[config.mk]
export PLATFORM = ihp-sg13g2
export DESIGN_NAME = alu_sequencer
export DESIGN_NICKNAME = d
export VERILOG_FILES = /design/src/rtl/alu_sequencer.sv
export SDC_FILE = /design/constraint.sdc
export NUM_CORES = 1
export LEC_CHECK = 0
export ABC_AREA = 1
export BUFFER_PORTS_ARGS = -buffer_cell sg13g2_buf_4
export CAP_MARGIN = 15
export CORE_ASPECT_RATIO = 1.25
export CORE_MARGIN = 22
export CORE_UTILIZATION = 51
export DETAILED_ROUTE_END_ITERATION = 16
export PLACE_DENSITY = 0.87
export SLEW_MARGIN = 20
export SYNTH_ARGS = -nofsm -noshare
export SYNTH_HDL_FRONTEND = slang
export SYNTH_SLANG_ARGS = --single-unit
[constraint.sdc]
create_clock -name clk -period 1 [get_ports clk]
set_input_delay 0.25 -clock clk [delete_from_list [all_inputs] [get_ports clk]]
set_output_delay 0.25 -clock clk [all_outputs]
set_load 0.01 [all_outputs]
[src/rtl/alu_sequencer.sv]
// Three-state instruction sequencer that drives an external ALU from a 4-entry register file.
// Instructions are accepted in IDLE, execute in EXEC and retire (done pulse) in WB.
module alu_sequencer #(
    parameter int WIDTH = 8
) (
    input  logic             clk,
    input  logic             reset,
    input  logic             in_valid,
    output logic             in_ready,
    input  logic [2:0]       in_op,
    input  logic [1:0]       in_rd,
    input  logic [1:0]       in_rs1,
    input  logic [1:0]       in_rs2,
    input  logic [WIDTH-1:0] in_imm,
    output logic [WIDTH-1:0] alu_a,
    output logic [WIDTH-1:0] alu_b,
    output logic [1:0]       alu_ctrl,
    output logic [2:0]       alu_ctrl2,
    input  logic [WIDTH-1:0] alu_y,
    input  logic             alu_cout,
    input  logic             alu_zero,
    output logic             done,
    output logic             flag_c,
    output logic             flag_z,
    input  logic [1:0]       dbg_addr,
    output logic [WIDTH-1:0] dbg_data
);

    localparam logic [2:0] OP_ADD = 3'b000;
    localparam logic [2:0] OP_SUB = 3'b001;
    localparam logic [2:0] OP_AND = 3'b010;
    localparam logic [2:0] OP_OR  = 3'b011;
    localparam logic [2:0] OP_CMP = 3'b100;
    localparam logic [2:0] OP_MOV = 3'b101;
    localparam logic [2:0] OP_LDI = 3'b110;

    localparam logic [2:0] SEL_AND = 3'b000;
    localparam logic [2:0] SEL_OR  = 3'b001;
    localparam logic [2:0] SEL_ADD = 3'b010;

    localparam logic [1:0] CTRL_ADD = 2'b00;
    localparam logic [1:0] CTRL_SUB = 2'b01;

    typedef enum logic [1:0] {
        S_IDLE = 2'd0,
        S_EXEC = 2'd1,
        S_WB   = 2'd2
    } state_t;

    state_t           r_state;
    state_t           w_state_nxt;

    logic [2:0]       r_op;
    logic [1:0]       r_rd;
    logic [1:0]       r_rs1;
    logic [1:0]       r_rs2;
    logic [WIDTH-1:0] r_imm;

    logic [WIDTH-1:0] r_regs [4];
    logic             r_flag_c;
    logic             r_flag_z;

    logic             w_accept;
    logic             w_reg_we;
    logic             w_flag_we;
    logic [WIDTH-1:0] w_reg_wdata;
    logic [WIDTH-1:0] w_src1;
    logic [WIDTH-1:0] w_src2;

    // Operands come from the register file before the EXEC-edge write, so rd==rs reads the old value.
    assign w_src1   = r_regs[r_rs1];
    assign w_src2   = r_regs[r_rs2];
    assign w_accept = in_valid && in_ready;

    always_comb begin
        w_state_nxt = r_state;
        in_ready    = 1'b0;
        done        = 1'b0;
        alu_a       = '0;
        alu_b       = '0;
        alu_ctrl    = CTRL_ADD;
        alu_ctrl2   = SEL_AND;
        w_reg_we    = 1'b0;
        w_flag_we   = 1'b0;
        w_reg_wdata = alu_y;
        case (r_state)
            S_IDLE: begin
                in_ready = 1'b1;
                if (in_valid) begin
                    w_state_nxt = S_EXEC;
                end
            end
            S_EXEC: begin
                w_state_nxt = S_WB;
                case (r_op)
                    OP_ADD: begin
                        alu_a     = w_src1;
                        alu_b     = w_src2;
                        alu_ctrl2 = SEL_ADD;
                        w_reg_we  = 1'b1;
                        w_flag_we = 1'b1;
                    end
                    OP_SUB, OP_CMP: begin
                        alu_a     = w_src1;
                        alu_b     = w_src2;
                        alu_ctrl  = CTRL_SUB;
                        alu_ctrl2 = SEL_ADD;
                        w_reg_we  = (r_op == OP_SUB);
                        w_flag_we = 1'b1;
                    end
                    OP_AND: begin
                        alu_a     = w_src1;
                        alu_b     = w_src2;
                        alu_ctrl2 = SEL_AND;
                        w_reg_we  = 1'b1;
                        w_flag_we = 1'b1;
                    end
                    OP_OR: begin
                        alu_a     = w_src1;
                        alu_b     = w_src2;
                        alu_ctrl2 = SEL_OR;
                        w_reg_we  = 1'b1;
                        w_flag_we = 1'b1;
                    end
                    OP_MOV: begin
                        alu_a     = w_src1;
                        alu_ctrl2 = SEL_ADD;
                        w_reg_we  = 1'b1;
                        w_flag_we = 1'b1;
                    end
                    OP_LDI: begin
                        w_reg_we    = 1'b1;
                        w_reg_wdata = r_imm;
                    end
                    default: begin
                    end
                endcase
            end
            S_WB: begin
                done        = 1'b1;
                w_state_nxt = S_IDLE;
            end
            default: begin
                w_state_nxt = S_IDLE;
            end
        endcase
    end

    always_ff @(posedge clk) begin
        if (reset) begin
            r_state <= S_IDLE;
        end else begin
            r_state <= w_state_nxt;
        end
    end

    // The instruction latch only holds data; reset forces IDLE so a stale value is never used.
    always_ff @(posedge clk) begin
        if (w_accept) begin
            r_op  <= in_op;
            r_rd  <= in_rd;
            r_rs1 <= in_rs1;
            r_rs2 <= in_rs2;
            r_imm <= in_imm;
        end
    end

    always_ff @(posedge clk) begin
        if (reset) begin
            for (int i = 0; i < 4; i++) begin
                r_regs[i] <= '0;
            end
            r_flag_c <= 1'b0;
            r_flag_z <= 1'b0;
        end else begin
            if (w_reg_we) begin
                r_regs[r_rd] <= w_reg_wdata;
            end
            if (w_flag_we) begin
                r_flag_c <= alu_cout;
                r_flag_z <= alu_zero;
            end
        end
    end

    assign flag_c   = r_flag_c;
    assign flag_z   = r_flag_z;
    assign dbg_data = r_regs[dbg_addr];

endmodule

Word-level counts from Yosys, hierarchy flattened
Memories as Yosys holds them, arrays and structs flattened. A register that Yosys moved wholly into a read port is not among the register bits.
Cells that the tools add are included.
- RAM bits: 32
- flip-flop bits (word level): 21
- input port bits: 32
- output and inout bits: 33
- memories: 1
- memory list (memory ; words ; bits a word ; rd ports ; clocked after Yosys merged registers in ; wr ports ; RTL line ; text):
    r_regs ; 4 ; 8 ; 3 ; 2 ; 4 ; 59 ; logic [WIDTH-1:0] r_regs [4];
- muxes and demuxes: 28
- reductions and logical operators: 9
- eq/ne operators: 9
- operators with widths (kind ; number):
    2-to-1 mux 8 bit ; 7
    2-to-1 mux 1 bit ; 13
    2-to-1 mux 2 bit ; 5
    OR reduction 5 bit ; 2
    equality test 3 bit (second input constant) ; 3
    case mux 2 bit (2 select lines) ; 2
    OR reduction 8 bit ; 1
    equality test 3 x 2 -> 1 bit (second input constant) ; 2
    OR reduction 6 bit ; 1
    OR reduction 4 bit ; 1
    equality test 3 x 1 -> 1 bit (second input constant) ; 1
    zero test 3 bit ; 1
    equality test 2 x 1 -> 1 bit (second input constant) ; 1
    equality test 2 bit (second input constant) ; 1
    zero test 2 bit ; 1
    != test 2 bit (second input constant) ; 1
    case mux 1 bit (2 select lines) ; 1
    OR reduction 2 bit ; 1
    logical AND 1 bit ; 1

Depth between registers and ports, before layout
Gate-level depths: netlist (run 1).
- word-level depth: 9
- mapped depth: 9
- mapped depth without buffers: 9

Least setup slack after synthesis (run 1)
No wires, ideal clock.
- kind: input port to output port
- start: input port dbg_addr[0]
- end: output port dbg_data[5]
- required time: 750 ps
- stages on the path: 5
- data arrival time: 815 ps
- slack: -65 ps
- buffers on the path: 2
- cells stage by stage: buf_1 -> inv_1 -> buf_1 -> nand2_1 -> a22oi_1
- cells in the longest elaborated chain, start to end: 1
- ends and longest elaborated chain (element ; RTL line ; text):
    start, declared ; 25 ; input logic [1:0] dbg_addr,
    memory (4 x 8 bit) ; - ;
    end, declared ; 26 ; output logic [WIDTH-1:0] dbg_data
Every way passes these cells.

Final worst setup path (run 1)
- start: register r_state[1]
- end: output port alu_b[0]
- cells in the longest elaborated chain, start to end: 2
- ends and longest elaborated chain (element ; RTL line ; text):
    start, declared ; 50 ; state_t r_state;
    start signal, assigned ; 153 ; r_state <= w_state_nxt;
    equality test 2 x 1 -> 1 bit ; 86 ; case (r_state)
    2-to-1 mux 8 bit ; 86 ;
    end, declared ; 16 ; output logic [WIDTH-1:0] alu_b,
Every way passes these cells.

==> metrics, run 1 <==
critical path launch point type=register; worst setup margin=-0.3663 ns; hold_buf cts=0; Synth cell types=19; maxcap violations=0; WL per Instance=28.94 um; slowest cell delay on critical path=roughly 0.20 ns; Initial DRC Count=385; post-route ant nets=0; CP required=0.75 ns; Critical path buffers and inverters=5; CP Max Fanout=8; Worst Tran Pin Value=0.2731 ns; first-pass iteration count of the detailed router=4; Cell Rows=31; Final period util=136.6%; worst vdd ir=7.303 mV; remaining global-route overflow=0; Crit Path Class=register to primary output; clk buf depth=2; hpwl dp=11040 um; violated checks=max-fanout violations, negative setup slack; cell family with most CP delay=buffers and inverters; Tmin final=1.366 ns; register area share after synthesis=48.44%; drt total wl=18120 um; Syn Area/Cell=between 10 and 15 um2; worst rel slew slack=89.11%; pins over their fanout limit=1; core box area=11080 um2; Netlist Area Pre-Place=just under 6000 um2; Initial Util=52.02%; Root Buffer=buf_4; worst-path cell chain=inv_4 -> nand2_2 -> inv_2 -> buf_2 -> nand2_2 -> buf_8 -> a21oi_2 -> buf_8; max-slew violations=0; first-pass GRT wire length=24180 um; Syn-to-layout area delta=58.01%; critical path data arrival time=1.12 ns; GP Congestion=0.5511; status=complete, but fails checks; fmax=731.9 MHz; initial antenna violation count=0; Final setup viols=62; worst min path class=input port to register; clk_skew=roughly 0.0057 ns; setup_tns=-14.73 ns; total CTS buffers=17; unrepaired setup endpoints after global routing=true; CP Capture Type=primary output; Overall Global Routing Usage=roughly 9.8%; pre-CTS setup slack=-0.1689 ns; Pwr Density=706.9 nW/um2; # Taps=0; Slowest-stage cell, CP=dfrbpq_2; post-layout util=82.20%; clock-pin slew on the worst setup and hold paths=roughly 0.030 ns; number of vias per cell=around 6.2; worst skew pair latency=0.34 ns; TritonCTS clock tree=built; most frequent cells in the layout=tiehi, nand2_1, buf_8, buf_1, buf_4; commonest non-fill, non-tap cell in the layout=tiehi; Port Buffers=62; NumNets Final=645; vias post-DR=3879; Die H=162.9 um; largest net degree at the start of global routing=17; Synth Instances=404; remaining design rule violation count=0; Die W=139.1 um; I/O Pins=65; diodes inserted=0; Synth Register Bits=57; vias in the first global route=between 3000 and 4000; Fin. Hold Viols=0; total power=6.438 mW; share of cells above drive strength 1=42.17%; Die ar.=about 23000 um2; clk sinks=57; CTS H-tree lvls=4; Synthesis Warnings=1; leak pwr=220.0 nW
[sequential cells by signal, summed over array words and instances (netlist names), named ones only]
signal / flops
r_regs: 32
r_op: 3
r_rs1: 2
flag_c: 1
r_rs2: 2
flag_z: 1
r_imm: 8
r_rd: 2
r_state: 2
[per-layer routing]
layer	global-route usage (%)	vias to the layer above	routed length [um]
Metal5	0	-	0
Metal4	0.7356	0	2233
Metal3	12.93	313	6446
Metal2	27.87	1783	9436
Metal1	-	1783	-
[worst register-to-register path: cells and delay by family, from the launching register on]
family,cells,stage delay (ns)
flops,1,0.20
buf+inv,5,0.36
simple gates,7,0.59
[synth_stat cells (all sizes together)]
library cell   n  share of area (%)
a21oi         71                 11
xnor2          1               0.25
nand2b         1               0.16
a22oi          8                1.5
nor2          18                2.5
nand3         25                3.9
inv           35                3.6
nor3          16                2.5
buf           20                2.5
nand4          1               0.19
tiehi          1               0.13
tielo          1               0.13
nand2         99                 13
dfrbpq        57                 48
mux2          15                4.7
o21ai         35                5.5
[area by class of cell]
type                       count  area (um2)
timing repair buffer         153        2103
clock inverter                 7       38.10
multi-input combinational    290        3001
sequential                    57        2856
tie                           59       428.2
clock buffer                  25       450.0
inverter                      35       232.2
fill                         373        1972
[kinds of logic after synthesis]
logic type                count (synthesis)  share of synthesized area, %
AOI/OAI and AO/OA                       114                         18.19
xor gates and xnor gates                  1                        0.2518
buffers and inverters                    55                         6.107
DFF                                      57                         48.44
muxes                                    15                         4.722
other                                     2                        0.2518
and+or+nand+nor                         160                         22.03
[repair_timing]
action,in CTS,in global routing
hold endpoints to repair,0,0
endpoints found under the setup margin,61,84
resized for setup,114,59
setup buffers,26,16
pin swaps,34,30
[metrics by stage]
step	area [um2]	std cells	hold WS (ns)
2_1_floorplan	6207	461	0.2810
3_3_place_gp	7577	562	0.2996
3_5_place_dp	7577	562	0.3000
4_1_cts	8782	620	0.06716
5_1_grt	9108	626	0.05405
6_report	9108	626	0.07969
[final timing paths]
check                               endpoint  slack, ns       start  depth (start not counted)
worst max-delay path                alu_b[0]      -0.37  r_state[1]                          8
worst min-delay path                  flag_c       0.08    alu_cout                          3
worst max register to register  r_regs[2][0]      -0.28  r_state[1]                         12
worst min register to register      register       0.31    r_rs2[0]                          1
[power breakdown]
| group | internal [mW] | switching (mW) |
|---|---|---|
| logic | 0.458 | 0.544 |
| clock network | 1.32 | 0.770 |
| registers | 3.27 | 0.0837 |
| total | 5.04 | 1.40 |
Power figures use the tool's default switching activity.
==> run 2: changes to the inputs <==
--- a/config.mk
+++ b/config.mk
@@ -5,7 +5,6 @@
 export SDC_FILE = /design/constraint.sdc
 export NUM_CORES = 1
 export LEC_CHECK = 0
-export ABC_AREA = 1
 export BUFFER_PORTS_ARGS = -buffer_cell sg13g2_buf_4
 export CAP_MARGIN = 15
 export CORE_ASPECT_RATIO = 1.25
==> run 2 against run 1 <==
Against the previous run:
- the run still ends with max-fanout violations, negative setup slack unresolved
- maximum frequency rose by 1.4%
- power fell by 2.3%
- non-clock buffer count fell by 17
- first-iteration DRC count fell by 39%
- via count fell by 33%
- sequential power barely moved
- routed wire length fell by 28%
- area after synthesis rose by 2.0%
- worst setup slack improved by 0.019 ns
- critical path depth fell by 2
- flip-flop and latch count did not move
- synthesized cell count fell by 34%
- critical endpoint is now alu_b[2]
==> metrics, run 2 <==
max FFs per register=32 (unchanged); I/O Pins=65 (unchanged); core box area=11190 um2 (was 11080 um2); multi-input logic area=2894 um2 (was 3001 um2); Fin. Hold Viols=0 (unchanged); Worst Tran Pin Value=0.2130 ns (was 0.2731 ns); Port Buffers=62 (unchanged); vias post-DR=2606 (was 3879); share of cells above drive strength 1=39.74% (was 42.17%); clock-pin slew on the worst setup and hold paths=0.03 ns (about the same); R2R setup slack=-0.14 ns (was -0.28 ns); register area share after synthesis=47.51% (was 48.44%); worst min path class=input port to register (unchanged); critical path launch point type=register (unchanged); WL per Instance=28.29 um (was 28.94 um); maxcap violations=0 (unchanged); commonest non-fill, non-tap cell in the layout=buf_4 (was tiehi); leak pwr=252.1 nW (was 220.0 nW); top post-synthesis cells by area=dfrbpq_1, mux4_1, mux2_1 (was dfrbpq_1, nand2_1, a21oi_1); status=complete, but fails checks (unchanged); Synth Register Bits=57 (unchanged); post-route ant nets=0 (unchanged); initial antenna violation count=0 (unchanged); clk sinks=57 (unchanged); CP Capture Type=primary output (unchanged); Die W=140.0 um (was 139.1 um); filler cell count=405 (was 373); Final period util=134.7% (was 136.6%); remaining global-route overflow=0 (unchanged); Die ar.=22960 um2 (was 22650 um2); Synth cell types=30 (was 19); worst setup margin=-0.3471 ns (was -0.3663 ns); CTS H-tree lvls=4 (unchanged); Worst Setup SP=r_op[1] (was r_state[1]); # Taps=0 (unchanged); critical path data arrival time=1.10 ns (was 1.12 ns); Synthesis Warnings=1 (unchanged); clk buf depth=2 (unchanged); post-synth top area share=47.51% (was 48.44%); Synth Instances=265 (was 404); most frequent cells in the layout=buf_4, tiehi, mux2_1 (was tiehi, nand2_1, buf_8, buf_1, buf_4); diodes inserted=0 (unchanged); first-pass GRT wire length=19010 um (was 24180 um); Pwr Density=733.4 nW/um2 (was 706.9 nW/um2); violated checks=max-fanout violations, negative setup slack (unchanged); TritonCTS clock tree=built (unchanged); max-slew violations=0 (unchanged); Crit Path Class=register to primary output (unchanged); Syn-to-layout area delta=46.00% (was 58.01%); GP Congestion=0.5580 (was 0.5511); hpwl dp=8982 um (was 11040 um); Initial DRC Count=233 (was 385); number of vias per cell=5.690 (was 6.196); Netlist Area Pre-Place=5877 um2 (was 5764 um2); worst vdd ir=22.99 mV (was 7.303 mV); remaining design rule violation count=0 (unchanged); reg2reg end=r_regs[0][1] (was r_regs[2][0]); worst rel slew slack=91.50% (was 89.11%); largest net degree at the start of global routing=17 (unchanged); fmax=742.4 MHz (was 731.9 MHz); post-layout util=76.66% (was 82.20%); total CTS buffers=17 (unchanged); Overall Global Routing Usage=7.854% (was 9.847%); worst skew pair latency=0.33 ns (was 0.34 ns); Initial Util=52.50% (was 52.02%); Tmin final=1.347 ns (was 1.366 ns); Main synth FF type=dfrbpq_1 (unchanged); Root Buffer=buf_4 (unchanged); synth cell count leaders=dfrbpq_1, mux2_1, nor2b_1 (was nand2_1, a21oi_1, dfrbpq_1); Die H=164.0 um (was 162.9 um); Final setup viols=78 (was 62); clk_skew=0.004063 ns (was 0.005657 ns); crit path to=alu_b[2] (was alu_b[0]); vias in the first global route=2655 (was 3511); drt total wl=12960 um (was 18120 um); pins over their fanout limit=1 (unchanged); CP Max Fanout=8 (unchanged); top cell type by total area after synthesis=dfrbpq_1 (unchanged); CP required=0.75 ns (about the same); total area of sequential cells=2852 um2 (was 2856 um2); final hold slack=0.1080 ns (was 0.07969 ns); unrepaired setup endpoints after global routing=true (unchanged); count leader, synth=dfrbpq_1 (was nand2_1); first-pass iteration count of the detailed router=4 (unchanged); NumNets Final=485 (was 645); Reg with most FFs=r_regs (unchanged); RR Startpoint=r_op[0] (was r_state[1]); Syn Area/Cell=22.18 um2 (was 14.27 um2); R2R cell count=8 (was 12); Top Registers=r_regs x32, r_imm x8, r_op x3 (unchanged); Cell Rows=31 (unchanged)
run 2: cell count changes in the layout (fill, tap and decap cells not counted), moves of 16 or more:
cell     previous run  this run
o21ai_1            35         9
a21oi_1            43         1
nand2_1            56         3
mux4_1              0        24
nor2b_2             0        16
buf_1              52        36
nor2b_1             0        25
nand2_2            43         3
mux2_1             15        49
nand3_1            25         9
a21oi_2            28         1
run 2: critical path, cell delays in order (launching register included):
cell	delay, ns
dfrbpq_2	0.19
buf_1	0.08
o21ai_1	0.13
nand2_2	0.09
buf_8	0.11
nor2b_1	0.06
buf_4	0.10
run 2: worst min-delay path by stage:
stage	start	endpoint	slack [ns]	cells past startpoint
3_3_place_gp	r_rs1[1]	r_rs1[1]	0.31	1
6_report	in_imm[0]	r_imm[0]	0.11	2
5_1_grt	in_imm[4]	r_imm[4]	0.08	2
3_5_place_dp	r_rs2[1]	register	0.31	1
2_1_floorplan	r_rs1[0]	register	0.30	1
4_1_cts	in_imm[0]	r_imm[0]	0.09	2
run 2: power breakdown:
part | switching, mW | internal, mW
logic | 0.383 | 0.666
clock network | 0.692 | 1.22
registers | 0.0593 | 3.27
run 2: final cells by class:
type                       instances  area share [%]
clock inverter                     7          0.4441
tie                               59           4.990
clock buffer                      17           4.568
inverter                          10          0.6344
multi-input combinational        172           33.73
sequential                        57           33.24
timing repair buffer             136           22.39
run 2: timing repair:
action / 4_1_cts / 5_1_grt
setup buffers: 18 / 14
pin swaps: 4 / 13
resized for setup: 64 / 30
setup endpoints to repair: 62 / 63
hold buffers: 0 / 0
hold endpoints to repair: 0 / 0
run 2: kinds of logic (layout without fill, tap and decap cells):
kind of cell / count (synthesis) / count (layout) / synth area share (%)
mux: 74 / 74 / 31.03
simple gates: 83 / 83 / 13.52
xor+xnor: 1 / 1 / 0.2470
buf+inv: 34 / 170 / 5.002
other cells: 2 / 59 / 0.2470
compound gates: 14 / 14 / 2.439
flops: 57 / 57 / 47.51
run 2: layer usage:
layer	up-vias	routed length [um]	track usage, %	part of all wire (%)
Metal1	1342	-	-	-
Metal2	1174	6921	21.40	53
Metal3	90	5181	11.16	40
Metal4	0	856	0.2503	6.6
Metal5	-	0	0	0
run 2: metrics by stage:
step / worst slack [ns] / power (mW) / instances / instance area (um2) / TNS, ns
2_1_floorplan: -0.04154 / 3.936 / 322 / 6298 / -0.3769
3_3_place_gp: -0.05648 / 4.207 / 411 / 7562 / -1.035
3_5_place_dp: -0.1003 / 4.230 / 411 / 7562 / -2.285
4_1_cts: -0.3630 / 6.218 / 450 / 8361 / -12.29
5_1_grt: -0.4360 / 6.496 / 458 / 8580 / -15.84
6_report: -0.3471 / 6.293 / 458 / 8580 / -10.78
